**src/rtl/blackjack_pkg.sv**
```systemverilog
// Shared deck constants, FSM state encoding and card record for the dealer.
package blackjack_pkg;

    localparam int unsigned DECK_SIZE      = 52;
    localparam int unsigned RANKS_PER_SUIT = 13;
    localparam int unsigned IDX_W          = 6;

    typedef enum logic [1:0] {
        IDLE  = 2'd0,
        PROBE = 2'd1,
        DEAL  = 2'd2
    } state_e;

    typedef struct packed {
        logic [3:0] rank;
        logic [1:0] suit;
        logic [3:0] points;
    } card_t;

    // Reduce a 6-bit random value into 0..51 with one conditional subtract.
    function automatic logic [IDX_W-1:0] fold(input logic [IDX_W-1:0] v);
        if (v >= IDX_W'(DECK_SIZE)) begin
            fold = v - IDX_W'(DECK_SIZE);
        end else begin
            fold = v;
        end
    endfunction

endpackage

```
**src/rtl/card_decode.sv**
```systemverilog
// Combinational card index (0..51) to rank/suit/points decoder.
module card_decode
    import blackjack_pkg::*;
#(
    parameter int unsigned ACE_HIGH = 1
) (
    input  logic [IDX_W-1:0] idx,
    output card_t            card
);

    logic [3:0] offset;

    // Suit by threshold compare against multiples of 13, rank from remainder.
    always_comb begin
        card = '0;
        if (idx < IDX_W'(RANKS_PER_SUIT)) begin
            card.suit = 2'd0;
            offset    = 4'(idx);
        end else if (idx < IDX_W'(2 * RANKS_PER_SUIT)) begin
            card.suit = 2'd1;
            offset    = 4'(idx - IDX_W'(RANKS_PER_SUIT));
        end else if (idx < IDX_W'(3 * RANKS_PER_SUIT)) begin
            card.suit = 2'd2;
            offset    = 4'(idx - IDX_W'(2 * RANKS_PER_SUIT));
        end else begin
            card.suit = 2'd3;
            offset    = 4'(idx - IDX_W'(3 * RANKS_PER_SUIT));
        end
        card.rank = offset + 4'd1;
        if (card.rank == 4'd1) begin
            card.points = (ACE_HIGH != 0) ? 4'd11 : 4'd1;
        end else if (card.rank > 4'd10) begin
            card.points = 4'd10;
        end else begin
            card.points = card.rank;
        end
    end

endmodule

```
**src/rtl/card_dealer.sv**
```systemverilog
// Deals random cards without replacement from a 52-card deck tracked by a used bitmap.
module card_dealer
    import blackjack_pkg::*;
#(
    parameter int unsigned ACE_HIGH = 1
) (
    input  logic       i_clk,
    input  logic       i_rst_n,
    input  logic [5:0] i_rand,
    input  logic       i_request,
    input  logic       i_shuffle,
    output logic       o_ready,
    output logic       o_valid,
    output logic [3:0] o_rank,
    output logic [1:0] o_suit,
    output logic [3:0] o_points,
    output logic [5:0] o_cards_left,
    output logic       o_empty
);

    state_e                 state_q, state_d;
    logic [IDX_W-1:0]       idx_q, idx_d;
    logic [DECK_SIZE-1:0]   used_q, used_d;
    card_t                  card_q, card_d;
    logic [5:0]             left_q, left_d;
    card_t                  dec_card;

    card_decode #(
        .ACE_HIGH (ACE_HIGH)
    ) u_card_decode (
        .idx  (idx_q),
        .card (dec_card)
    );

    // State and datapath registers; reset restores a full deck and blank card.
    always_ff @(posedge i_clk or negedge i_rst_n) begin
        if (!i_rst_n) begin
            state_q <= IDLE;
            idx_q   <= '0;
            used_q  <= '0;
            card_q  <= '0;
            left_q  <= 6'(DECK_SIZE);
        end else begin
            state_q <= state_d;
            idx_q   <= idx_d;
            used_q  <= used_d;
            card_q  <= card_d;
            left_q  <= left_d;
        end
    end

    // Next-state: accept in IDLE, linear probe for a free slot, one-cycle deal pulse.
    always_comb begin
        state_d = state_q;
        idx_d   = idx_q;
        used_d  = used_q;
        card_d  = card_q;
        left_d  = left_q;
        case (state_q)
            IDLE: begin
                if (i_shuffle) begin
                    used_d = '0;
                    left_d = 6'(DECK_SIZE);
                end else if (i_request && o_ready) begin
                    idx_d   = fold(i_rand);
                    state_d = PROBE;
                end
            end
            PROBE: begin
                if (used_q[idx_q]) begin
                    if (idx_q == IDX_W'(DECK_SIZE - 1)) begin
                        idx_d = '0;
                    end else begin
                        idx_d = idx_q + 6'd1;
                    end
                end else begin
                    used_d[idx_q] = 1'b1;
                    card_d        = dec_card;
                    left_d        = left_q - 6'd1;
                    state_d       = DEAL;
                end
            end
            DEAL: begin
                state_d = IDLE;
            end
            default: begin
                state_d = IDLE;
            end
        endcase
    end

    // Output decode from registered state.
    always_comb begin
        o_empty      = (left_q == 6'd0);
        o_ready      = (state_q == IDLE) && !o_empty && !i_shuffle;
        o_valid      = (state_q == DEAL);
        o_rank       = card_q.rank;
        o_suit       = card_q.suit;
        o_points     = card_q.points;
        o_cards_left = left_q;
    end

endmodule
```
**config.mk**
```make
export PLATFORM = ihp-sg13g2
export DESIGN_NAME = card_dealer
export DESIGN_NICKNAME = d
export VERILOG_FILES = /design/src/rtl/blackjack_pkg.sv /design/src/rtl/card_decode.sv /design/src/rtl/card_dealer.sv
export SDC_FILE = /design/constraint.sdc
export NUM_CORES = 1
export LEC_CHECK = 0
export ABC_AREA = 1
export BUFFER_PORTS_ARGS = -buffer_cell sg13g2_buf_2
export CORE_MARGIN = 20
export CORE_UTILIZATION = 40
export DETAILED_ROUTE_END_ITERATION = 16
export GPL_TIMING_DRIVEN = 1
export PLACE_DENSITY = 0.68
export SLEW_MARGIN = 20
export SYNTH_ARGS = -nofsm -noshare
export SYNTH_HDL_FRONTEND = slang
export SYNTH_SLANG_ARGS = --single-unit
```
**constraint.sdc**
```tcl
create_clock -name i_clk -period 2 [get_ports i_clk]
set_input_delay 0.2 -clock i_clk [delete_from_list [all_inputs] [get_ports i_clk]]
set_output_delay 0.2 -clock i_clk [all_outputs]
set_load 0.02 [all_outputs]
```
==> out/metrics.yaml, run 1 <==
routing:
  wl_metal2_mm: 9.09
  antenna_left: 0
  wl_metal4_um: 731
  firstDrtPassIters: 5
  metal3_length_mm: 8.61
  drt_iter0_drc: 236
  wl_mm: 18.4
  wire_per_inst_um: 23.8
  via_per_inst: 6.15
  dr_total_vias: 4762
  drcViolationCount: 0
critical_path:
  critPathTopFamily: "simple AND/OR/NAND/NOR gates"
  crit_required_ns: 2.18
  cpMostUsedCell: "nand2_1"
  cp_cell_sequence: "inv_1 > nor2_2 > nand2_1 > nand2_1 > nor2_1 > nor2_1 > nor2_1 > nor2_1 > nand2_1 > nand2_1 > nand2_2 > nand3_1 > buf_2 > buf_8 > buf_2 > buf_1 > nand2_1 > nand2_1"
  cp_max_fo: 8
  cp.buffers_inverters: 5
  r2r-end: "o_points[3]"
  critPathKind: "reg2reg"
  path_depth: 18
  rr_startpoint: "idx_q[0]"
  critPathCapture: "o_points[3]"
  critPathLaunch: "idx_q[0]"
  worst_path_max_delay_cell: "dfrbpq_1"
  cp-end-kind: "flop"
  startpoint_type: "flop"
  rr_worst_depth: 18
  cp_data_arrival_time_ns: 1.99
  crit_path_max_incr_delay_ns: 0.27
  ff2ff_setup_slack_ns: 0.19
die:
  dieArea_um2: 35500
  die_w_um: 188
  die-height_um: 188
  io_pins: 29
  coreArea_um2: 21200
  tapCellCount: 0
  initial_core_util: 0.415
  rows: 38
final_layout:
  final_common_cell: "nand2_1"
  final_util: 0.473
  layout-drive-gt1-share: 0.110
  antenna_cells: 0
  final_nets: 782
  fill_cells: 1316
  fin_area_um2: 10000
  area_growth_pct: 13.8
  final_cell_mix: "nand2_1 (209), nor2_1 (87), nand3_1 (84)"
sta:
  slew_headroom: 0.809
  drv_fanout: 1
  tightestPinTransition_ns: 0.478
  skew_ns: 0.00496
  min_period_ns: 1.81
  whs_ns: 0.164
  setup_violations: 0
  rsz0062_at_grt: "false"
  fin_crit_sh: 0.905
  fin_ws_ns: 0.191
  fmax_mhz: 553
  hold_viol: 0
  setup-tns-final_ns: 0
  drv_slew: 0
grt:
  grt_max_degree: 17
  grt_first_pass_wirelength_mm: 30.1
  antenna_found_initial: 0
  grt_pass1_vias: 4848
  grt_overflow: 0
  grt_util_all_layers: 0.0720
worst_hold_path:
  hp-class: "in2async"
yosys:
  netlist_area_um2: 8820
  yosysWarnings: 1
  synth.distinct_cells: 26
  synth_seq_area_share: 0.422
  syn_inst: 686
  synth_nets: 696
  ys_seq_elements: 76
  avgSynthCellArea_um2: 12.9
clock_tree:
  clock-sinks: 76
  cts_root_buf: "buf_8"
  clkTransAtPathRegs_ns: 0.03
  cts_tree: "done"
  cts_made_buffers: 17
  clk_path_buf_depth: 2
  clock_latency_ns: 0.30
  h-tree-depth: 4
placement:
  place.port_buffers: 28
  place_ws_ns: 0.137
  postPlaceCellArea_um2: 9230
  hpwl_mm: 14.1
  gp_congestion: 0.534
run_status:
  violations: "max-fanout violations"
  status: "complete, but fails checks"
flow_run:
  maxCapViolCount: 0
power_and_ir_drop:
  powerDensity_nw_per_um2: 677
  leakagePower_nw: 744
  peakVddDrop_uv: 6590
-- per-stage QoR --
step	power, mW	cells
after detailed placement	5.03	751
after global placement	4.99	751
final	6.80	774
after floorplan	4.37	686
after global routing	7.19	774
after CTS	6.77	772
-- logic make-up after synthesis --
logic type | share of synthesized area
buffers and inverters | 0.0815
multiplexers | 0.00206
flip-flops | 0.422
AO/OA/AOI/OAI | 0.112
AND/OR/NAND/NOR | 0.367
XOR/XNOR | 0.0148
-- where the power goes --
group	internal (mW)	total [mW]	switching, mW
Combinational	0.795	2.48	1.69
Sequential	2.43	2.60	0.168
Clock	1.20	1.72	0.515
-- registers in the layout, indices dropped and copies added (netlist names) --
name          count
o_suit            2
used_q           52
o_points          4
o_cards_left      6
idx_q             6
o_rank            4
state_q           2
-- worst reg2reg max path: cells and delay by family, from the launching register on --
family / cells / stage delay [ns]
buf+inv: 5 / 0.54
flops: 1 / 0.27
simple gates: 13 / 0.86
-- per-layer routing --
layer	vias to the layer above	track usage	part of all wire
Metal5	-	0	0
Metal4	0	0	0.040
Metal3	138	0.122	0.47
Metal2	2166	0.171	0.49
Metal1	2458	-	-
-- timing repair --
item / 4_1_cts / 5_1_grt
setup buffers: 0 / 2
hold buffers: 0 / 0
setup endpoints to repair: 0 / 53
resized for setup: 0 / 4
-- cell type report --
cell class | count | area, um2 | area share
Clock inverter | 4 | 21.8 | 0.00217
Timing Repair Buffer | 107 | 909 | 0.0905
Multi-Input combinational cell | 528 | 4380 | 0.436
Inverter | 42 | 254 | 0.0253
Sequential cell | 76 | 3720 | 0.371
Clock buffer | 17 | 749 | 0.0746
-- worst min-delay path by stage --
| stage | startpoint | depth (start not counted) | endpoint |
|---|---|---|---|
| after floorplan | o_cards_left[2] | 2 | o_cards_left[2] |
| after global placement | o_suit[1] | 2 | o_suit[1] |
| after global routing | i_rst_n | 1 | used_q[44] |
| after detailed placement | o_suit[1] | 2 | o_suit[1] |
| final | i_rst_n | 1 | used_q[44] |
| after CTS | i_rst_n | 1 | used_q[28] |
-- synthesized netlist by cell type, drive strengths merged --
library cell  count  area share
nand2           218        0.18
nor2             93       0.079
nand3            84       0.086
dfrbpq           76        0.42
a21oi            67       0.070
inv              42       0.029
buf              40       0.053
o21ai            24       0.025
a22oi            14       0.017
nor3              7      0.0072
xnor2             7       0.012
nor2b             5      0.0056
nand2b            3      0.0031
and2              2      0.0021
xor2              2      0.0033
mux2              1      0.0021
nor4              1      0.0012
No activity file was read; power rests on OpenSTA's default activity.
==> run 2: changes to the inputs <==
BUFFER_PORTS_ARGS = not set   (was -buffer_cell sg13g2_buf_2)
DONT_BUFFER_PORTS = 1   (was not set)
PLACE_DENSITY = not set   (was 0.68)
PLACE_DENSITY_LB_ADDON = 0.05   (was not set)
==> out/metrics.yaml, run 2 (synthesized netlist as in run 1, its figures left out) <==
run_status:
  status: "complete, but fails checks"
  violations: "max-fanout violations"
die:
  initial_core_util: 0.415  # unchanged
  dieArea_um2: 35500  # unchanged
  tapCellCount: 0  # unchanged
  rows: 38  # unchanged
  die_w_um: 188  # unchanged
  die-height_um: 188  # unchanged
  coreArea_um2: 21200  # unchanged
  io_pins: 29  # unchanged
critical_path:
  cp_cell_sequence: "nor2_2 > buf_1 > nor2_2 > inv_2 > o21ai_1 > nand2_2 > xnor2_1 > nor2_2 > nand2_2 > nand3_1 > nand2_1 > nand2_1 > nand2_1"
  crit_required_ns: 2.19  # about the same
  cp_data_arrival_time_ns: 1.99  # about the same
  worst_path_max_delay_cell: "dfrbpq_1"
  crit_path_max_incr_delay_ns: 0.29  # +0.02 ns
  startpoint_type: "flop"
  cp_max_fo: 7  # -1
  critPathKind: "reg2reg"
  rr_worst_depth: 13  # -5
  cp-end-kind: "flop"
placement:
  gp_congestion: 0.522  # -2.1%
  place.port_buffers: 0  # -100%
  hpwl_mm: 14.9  # +6.1%
  placed_cells: 714  # -4.9%
grt:
  grt_pass1_vias: 4667  # -3.7%
  antenna_found_initial: 0  # unchanged
  grt_overflow: 0  # unchanged
  grt_util_all_layers: 0.0771  # +0.00514
  grt_max_degree: 77  # +60
  grt_first_pass_wirelength_mm: 31.2  # +3.5%
sta:
  setup-tns-final_ns: 0  # unchanged
  drv_fanout: 1  # unchanged
  slew_headroom: 0.811  # +0.00153
  hold_viol: 0  # unchanged
  drv_slew: 0  # unchanged
  fin_crit_sh: 0.903  # -0.00167
  skew_ns: 0.0100  # +0.00507 ns
  setup_violations: 0  # unchanged
  min_period_ns: 1.81  # -0.00335 ns
  tightestPinTransition_ns: 0.475  # -0.00383 ns
  fmax_mhz: 554  # +0.19%
  rsz0062_at_grt: "false"
clock_tree:
  h-tree-depth: 4  # unchanged
  clock_latency_ns: 0.31  # about the same
  clk_path_buf_depth: 2  # unchanged
  clock-sinks: 76  # unchanged
  clkTransAtPathRegs_ns: 0.03  # about the same
  cts_root_buf: "buf_8"
  cts_tree: "done"
  cts_made_buffers: 17  # unchanged
  cts-hold-fix-buffers: 0  # unchanged
final_layout:
  largest_reg_flops: 52  # unchanged
  final_common_cell: "nand2_1"
  final_util: 0.464  # -0.00871
  layout-drive-gt1-share: 0.0842  # -0.0256
  final_cell_mix: "nand2_1 (208), nor2_1 (86), nand3_1 (84)"
  final_nets: 756  # -3.3%
  area_growth_pct: 11.7
  final_cells: 748  # -3.4%
  regMostFlops: "used_q"
  antenna_cells: 0  # unchanged
  fill_cells: 1352  # +2.7%
routing:
  antenna_left: 0  # unchanged
  wl_mm: 19.9  # +7.8%
  dr_total_vias: 4656  # -2.2%
  drcViolationCount: 0  # unchanged
  firstDrtPassIters: 4  # -1
  drt_iter0_drc: 246  # +4.2%
  wire_per_inst_um: 26.6  # +12%
  via_per_inst: 6.22  # +1.2%
power_and_ir_drop:
  peakVddDrop_uv: 14400  # +120%
  powerDensity_nw_per_um2: 693  # +2.4%
  leakagePower_nw: 748  # +0.54%
worst_hold_path:
  hp-class: "in2async"
flow_run:
  maxCapViolCount: 0  # unchanged
[run 2: worst max-delay path: cells and delay by family, from the launching register on]
kind	cells	cell delay, ns
buf+inv	2	0.16
xor+xnor	1	0.26
flops	1	0.29
compound gates	1	0.23
simple gates	9	0.74
[run 2: what timing repair did]
item | 4_1_cts | 5_1_grt
pin swaps | 0 | 5
resized for setup | 1 | 4
setup buffers | 0 | 13
endpoints found under the setup margin | 1 | 55
[run 2: worst paths after layout]
kind                            start     endpoint  slack [ns]
setup / recovery             idx_q[1]  o_points[1]        0.19
hold / removal                i_rst_n   used_q[35]       0.006
setup reg to reg             idx_q[1]  o_points[1]        0.19
hold reg to reg            used_q[16]   used_q[16]        0.30
max in group asynchronous     i_rst_n   used_q[21]        1.91
min in group i_clk          i_rand[3]     idx_q[3]        0.12
[run 2: metal layers]
| metal | up-vias | track usage | routed length [um] |
|---|---|---|---|
| Metal5 | - | 0 | 0 |
| Metal4 | 0 | 0.00288 | 726 |
| Metal3 | 110 | 0.126 | 8970 |
| Metal2 | 2131 | 0.187 | 10200 |
| Metal1 | 2415 | - | - |
[run 2: where the power goes]
part,total [mW],switching (mW),internal (mW)
Sequential,2.67,0.238,2.43
Clock,1.72,0.517,1.20
Combinational,2.44,1.62,0.820
Total,6.83,2.38,4.45
[run 2: layout make-up]
cell class / count / area (um2) / share of cell area
Clock inverter: 4 / 21.8 / 0.00221
Clock buffer: 17 / 749 / 0.0760
Multi-Input combinational cell: 528 / 4390 / 0.445
Timing Repair Buffer: 81 / 719 / 0.0729
Inverter: 42 / 254 / 0.0258
Sequential cell: 76 / 3720 / 0.378
[run 2: per-stage QoR]
step	hold slack [ns]	setup WS (ns)	area (um2)	power, mW
2_1_floorplan	0.275	0.412	8820	4.37
4_1_cts	0.0369	0.0847	9710	6.77
3_3_place_gp	0.289	0.0354	8930	5.02
3_5_place_dp	0.291	0.0202	8930	5.02
6_report	0.00564	0.194	9850	6.83
5_1_grt	0.0311	0.00284	9850	7.25
==> run 3: changes to the inputs <==
ABC_AREA = not set   (was 1)
==> out/metrics.yaml, run 3 <==
final_layout:
  regMostFlops: "used_q"
  final_nets: 559  # -26%
  final_common_cell: "dfrbpq_1"
  largest_reg_flops: 52  # unchanged
  antenna_cells: 0  # unchanged
  multiInputGateArea_um2: 4030  # -8.2%
  layout-drive-gt1-share: 0.0835  # -0.000740
  area_growth_pct: 6.61
  final_cell_mix: "dfrbpq_1 (75), buf_1 (63), a21o_1 (51), nor3_1 (51), nand2_1 (49)"
  fill_cells: 1296  # -4.1%
  regArea_um2: 3720  # about the same
  final_cells: 551  # -26%
placement:
  hpwl_mm: 13.1  # -12%
  place.port_buffers: 0  # unchanged
  placed_cells: 529  # -26%
  gp_congestion: 0.455  # -13%
critical_path:
  startpoint_type: "flop"
  cp_cell_sequence: "buf_2 > mux2_2 > mux4_1 > o21ai_1 > o21ai_1 > or2_2 > buf_4 > buf_1 > nor3_1 > a21o_1"
  worst_path_max_delay_cell: "dfrbpq_2"
  rr_worst_depth: 10  # -3
  crit_path_max_incr_delay_ns: 0.25  # -0.04 ns
  critPathKind: "reg2reg"
  cp_max_fo: 8  # +1
  ff2ff_setup_slack_ns: 0.11  # -0.08 ns
  cp_data_arrival_time_ns: 2.07  # +0.08 ns
  r2r-end: "used_q[42]"
  rr_startpoint: "idx_q[1]"
  cp.buffers_inverters: 3  # +1
  path_depth: 10  # -3
  cp-end-kind: "flop"
  critPathTopFamily: "multiplexers"
  crit_required_ns: 2.19  # about the same
  cpMostUsedCell: "o21ai_1"
sta:
  setup_violations: 0  # unchanged
  hold_viol: 0  # unchanged
  fmax_mhz: 530  # -4.2%
  min_period_ns: 1.89  # +0.0799 ns
  fin_crit_sh: 0.943  # +0.0400
  setup-tns-final_ns: 0  # unchanged
  drv_fanout: 1  # unchanged
  drv_slew: 0  # unchanged
  skew_ns: 0.0123  # +0.00227 ns
  rsz0062_at_grt: "false"
  tightestPinTransition_ns: 0.434  # -0.0410 ns
  slew_headroom: 0.827  # +0.0164
power_and_ir_drop:
  switchingPower_mw: 2.16  # -8.9%
  peakVddDrop_uv: 20000  # +39%
  p_sw_frac: 0.321  # -0.0271
  pwr-share-seq: 0.396  # +0.005
  p_clk_frac: 0.258  # +0.006
  combPwrFrac: 0.346  # -0.012
  leakagePower_nw: 785  # +4.9%
  powerDensity_nw_per_um2: 734  # +5.9%
  p_int_mw: 4.58  # +2.9%
routing:
  dr_total_vias: 3955  # -15%
  drcViolationCount: 0  # unchanged
  drt_iter0_drc: 209  # -15%
  via_per_inst: 7.18  # +15%
  wl_mm: 18.4  # -7.3%
  antenna_left: 0  # unchanged
  firstDrtPassIters: 4  # unchanged
  wire_per_inst_um: 33.4  # +26%
yosys:
  synth.distinct_cells: 37  # +42%
  synth_nets: 514  # -26%
  ys_seq_elements: 76  # unchanged
  avgSynthCellArea_um2: 17.1  # +33%
  synth_common_cells: "dfrbpq_1 (76), a21o_1 (51), nor3_1 (51)"
  synth_top_cell_area_share: 0.432  # +0.00978
  syn_inst: 504  # -27%
  synth_seq_area_share: 0.432  # +0.00978
  netlist.top_cell.by_area: "dfrbpq_1"
  synthFlopType: "dfrbpq_1"
  yosysWarnings: 1  # unchanged
  netlist_area_um2: 8620  # -2.3%
  synthMostInstantiatedCell: "dfrbpq_1"
  synth_top_cells_by_area: "dfrbpq_1 (43%), a21o_1 (7.5%), nor3_1 (5.4%)"
clock_tree:
  clock_latency_ns: 0.30  # about the same
  clkTransAtPathRegs_ns: 0.03  # about the same
  cts_tree: "done"
  cts-hold-fix-buffers: 0  # unchanged
  h-tree-depth: 4  # unchanged
  cts_root_buf: "buf_8"
  clk_path_buf_depth: 2  # unchanged
  cts_made_buffers: 17  # unchanged
  clock-sinks: 76  # unchanged
die:
  initial_core_util: 0.410  # -0.00541
  dieArea_um2: 34900  # -1.8%
  die_w_um: 187  # -0.90%
  coreArea_um2: 21000  # -0.97%
  rows: 38  # unchanged
  tapCellCount: 0  # unchanged
  io_pins: 29  # unchanged
  die-height_um: 187  # -0.90%
grt:
  grt_overflow: 0  # unchanged
  grt_util_all_layers: 0.0750  # -0.00213
  grt_pass1_vias: 4124  # -12%
  grt_first_pass_wirelength_mm: 28.7  # -7.9%
  antenna_found_initial: 0  # unchanged
  grt_max_degree: 77  # unchanged
run_status:
  status: "complete, but fails checks"
  violations: "max-fanout violations"
flow_run:
  maxCapViolCount: 0  # unchanged
worst_hold_path:
  hp-class: "in2async"
## run 3: logic make-up (layout without fill, tap and decap cells)
group | after synthesis | after routing | synth area share
AOI/OAI and AO/OA | 152 | 152 | 0.195
xor gates and xnor gates | 1 | 1 | 0.00168
buffers and inverters | 62 | 109 | 0.101
DFF | 76 | 76 | 0.432
muxes | 28 | 28 | 0.0880
and+or+nand+nor | 185 | 185 | 0.183
## run 3: cell type report
| cell class | count | share of cell area |
|---|---|---|
| clock buffer | 17 | 0.0816 |
| clock inverter | 4 | 0.00237 |
| inverter | 14 | 0.00928 |
| multi-input combinational | 366 | 0.438 |
| sequential | 76 | 0.405 |
| timing repair buffer | 74 | 0.0630 |
## run 3: metrics by stage
step	instance area, um2	total power [mW]	hold WS [ns]	worst slack (ns)	utilization
3_5_place_dp	8410	5.00	0.281	0.0240	0.400
3_3_place_gp	8410	5.00	0.274	0.0545	0.400
4_1_cts	9180	6.78	0.0385	0.0118	0.436
6_report	9190	6.75	0.00753	0.114	0.437
5_1_grt	9190	7.11	0.0287	0.00943	0.437
2_1_floorplan	8620	4.71	0.260	0.440	-
## run 3: worst max path at each step
stage             start          to  slack [ns]
3_3_place_gp   idx_q[1]  used_q[24]        0.05
4_1_cts        idx_q[1]  used_q[42]        0.01
3_5_place_dp   idx_q[1]  used_q[42]        0.02
6_report       idx_q[1]  used_q[42]        0.11
2_1_floorplan  idx_q[1]    idx_q[2]        0.44
5_1_grt        idx_q[1]  used_q[25]       0.009
## run 3: repair_timing
action / in CTS / in global routing
pin swaps: 0 / 1
setup buffers: 0 / 1
resized for setup: 1 / 1
hold endpoints to repair: 0 / 0
setup endpoints to repair: 3 / 47
## run 3: power groups by stage
stage	Clock, mW	Sequential [mW]	Combinational [mW]
3_5_place_dp	0	2.70	2.31
3_3_place_gp	0	2.70	2.30
6_report	1.74	2.67	2.34
4_1_cts	1.77	2.68	2.32
5_1_grt	1.84	2.71	2.56
2_1_floorplan	0	2.60	2.11
## run 3: worst reg2reg max path: cells and delay by family, from the launching register on
kind / cells / stage delay [ns]
AOI/OAI and AO/OA: 3 / 0.38
buffers and inverters: 3 / 0.40
DFF: 1 / 0.25
muxes: 2 / 0.41
and+or+nand+nor: 2 / 0.35
## run 3: layer usage
metal	vias up	wire length (um)	share of wire	GRT usage
Metal1	1981	-	-	-
Metal2	1876	9240	0.50	0.187
Metal3	98	8470	0.46	0.120
Metal4	0	722	0.039	0.000391
Metal5	-	0	0	0
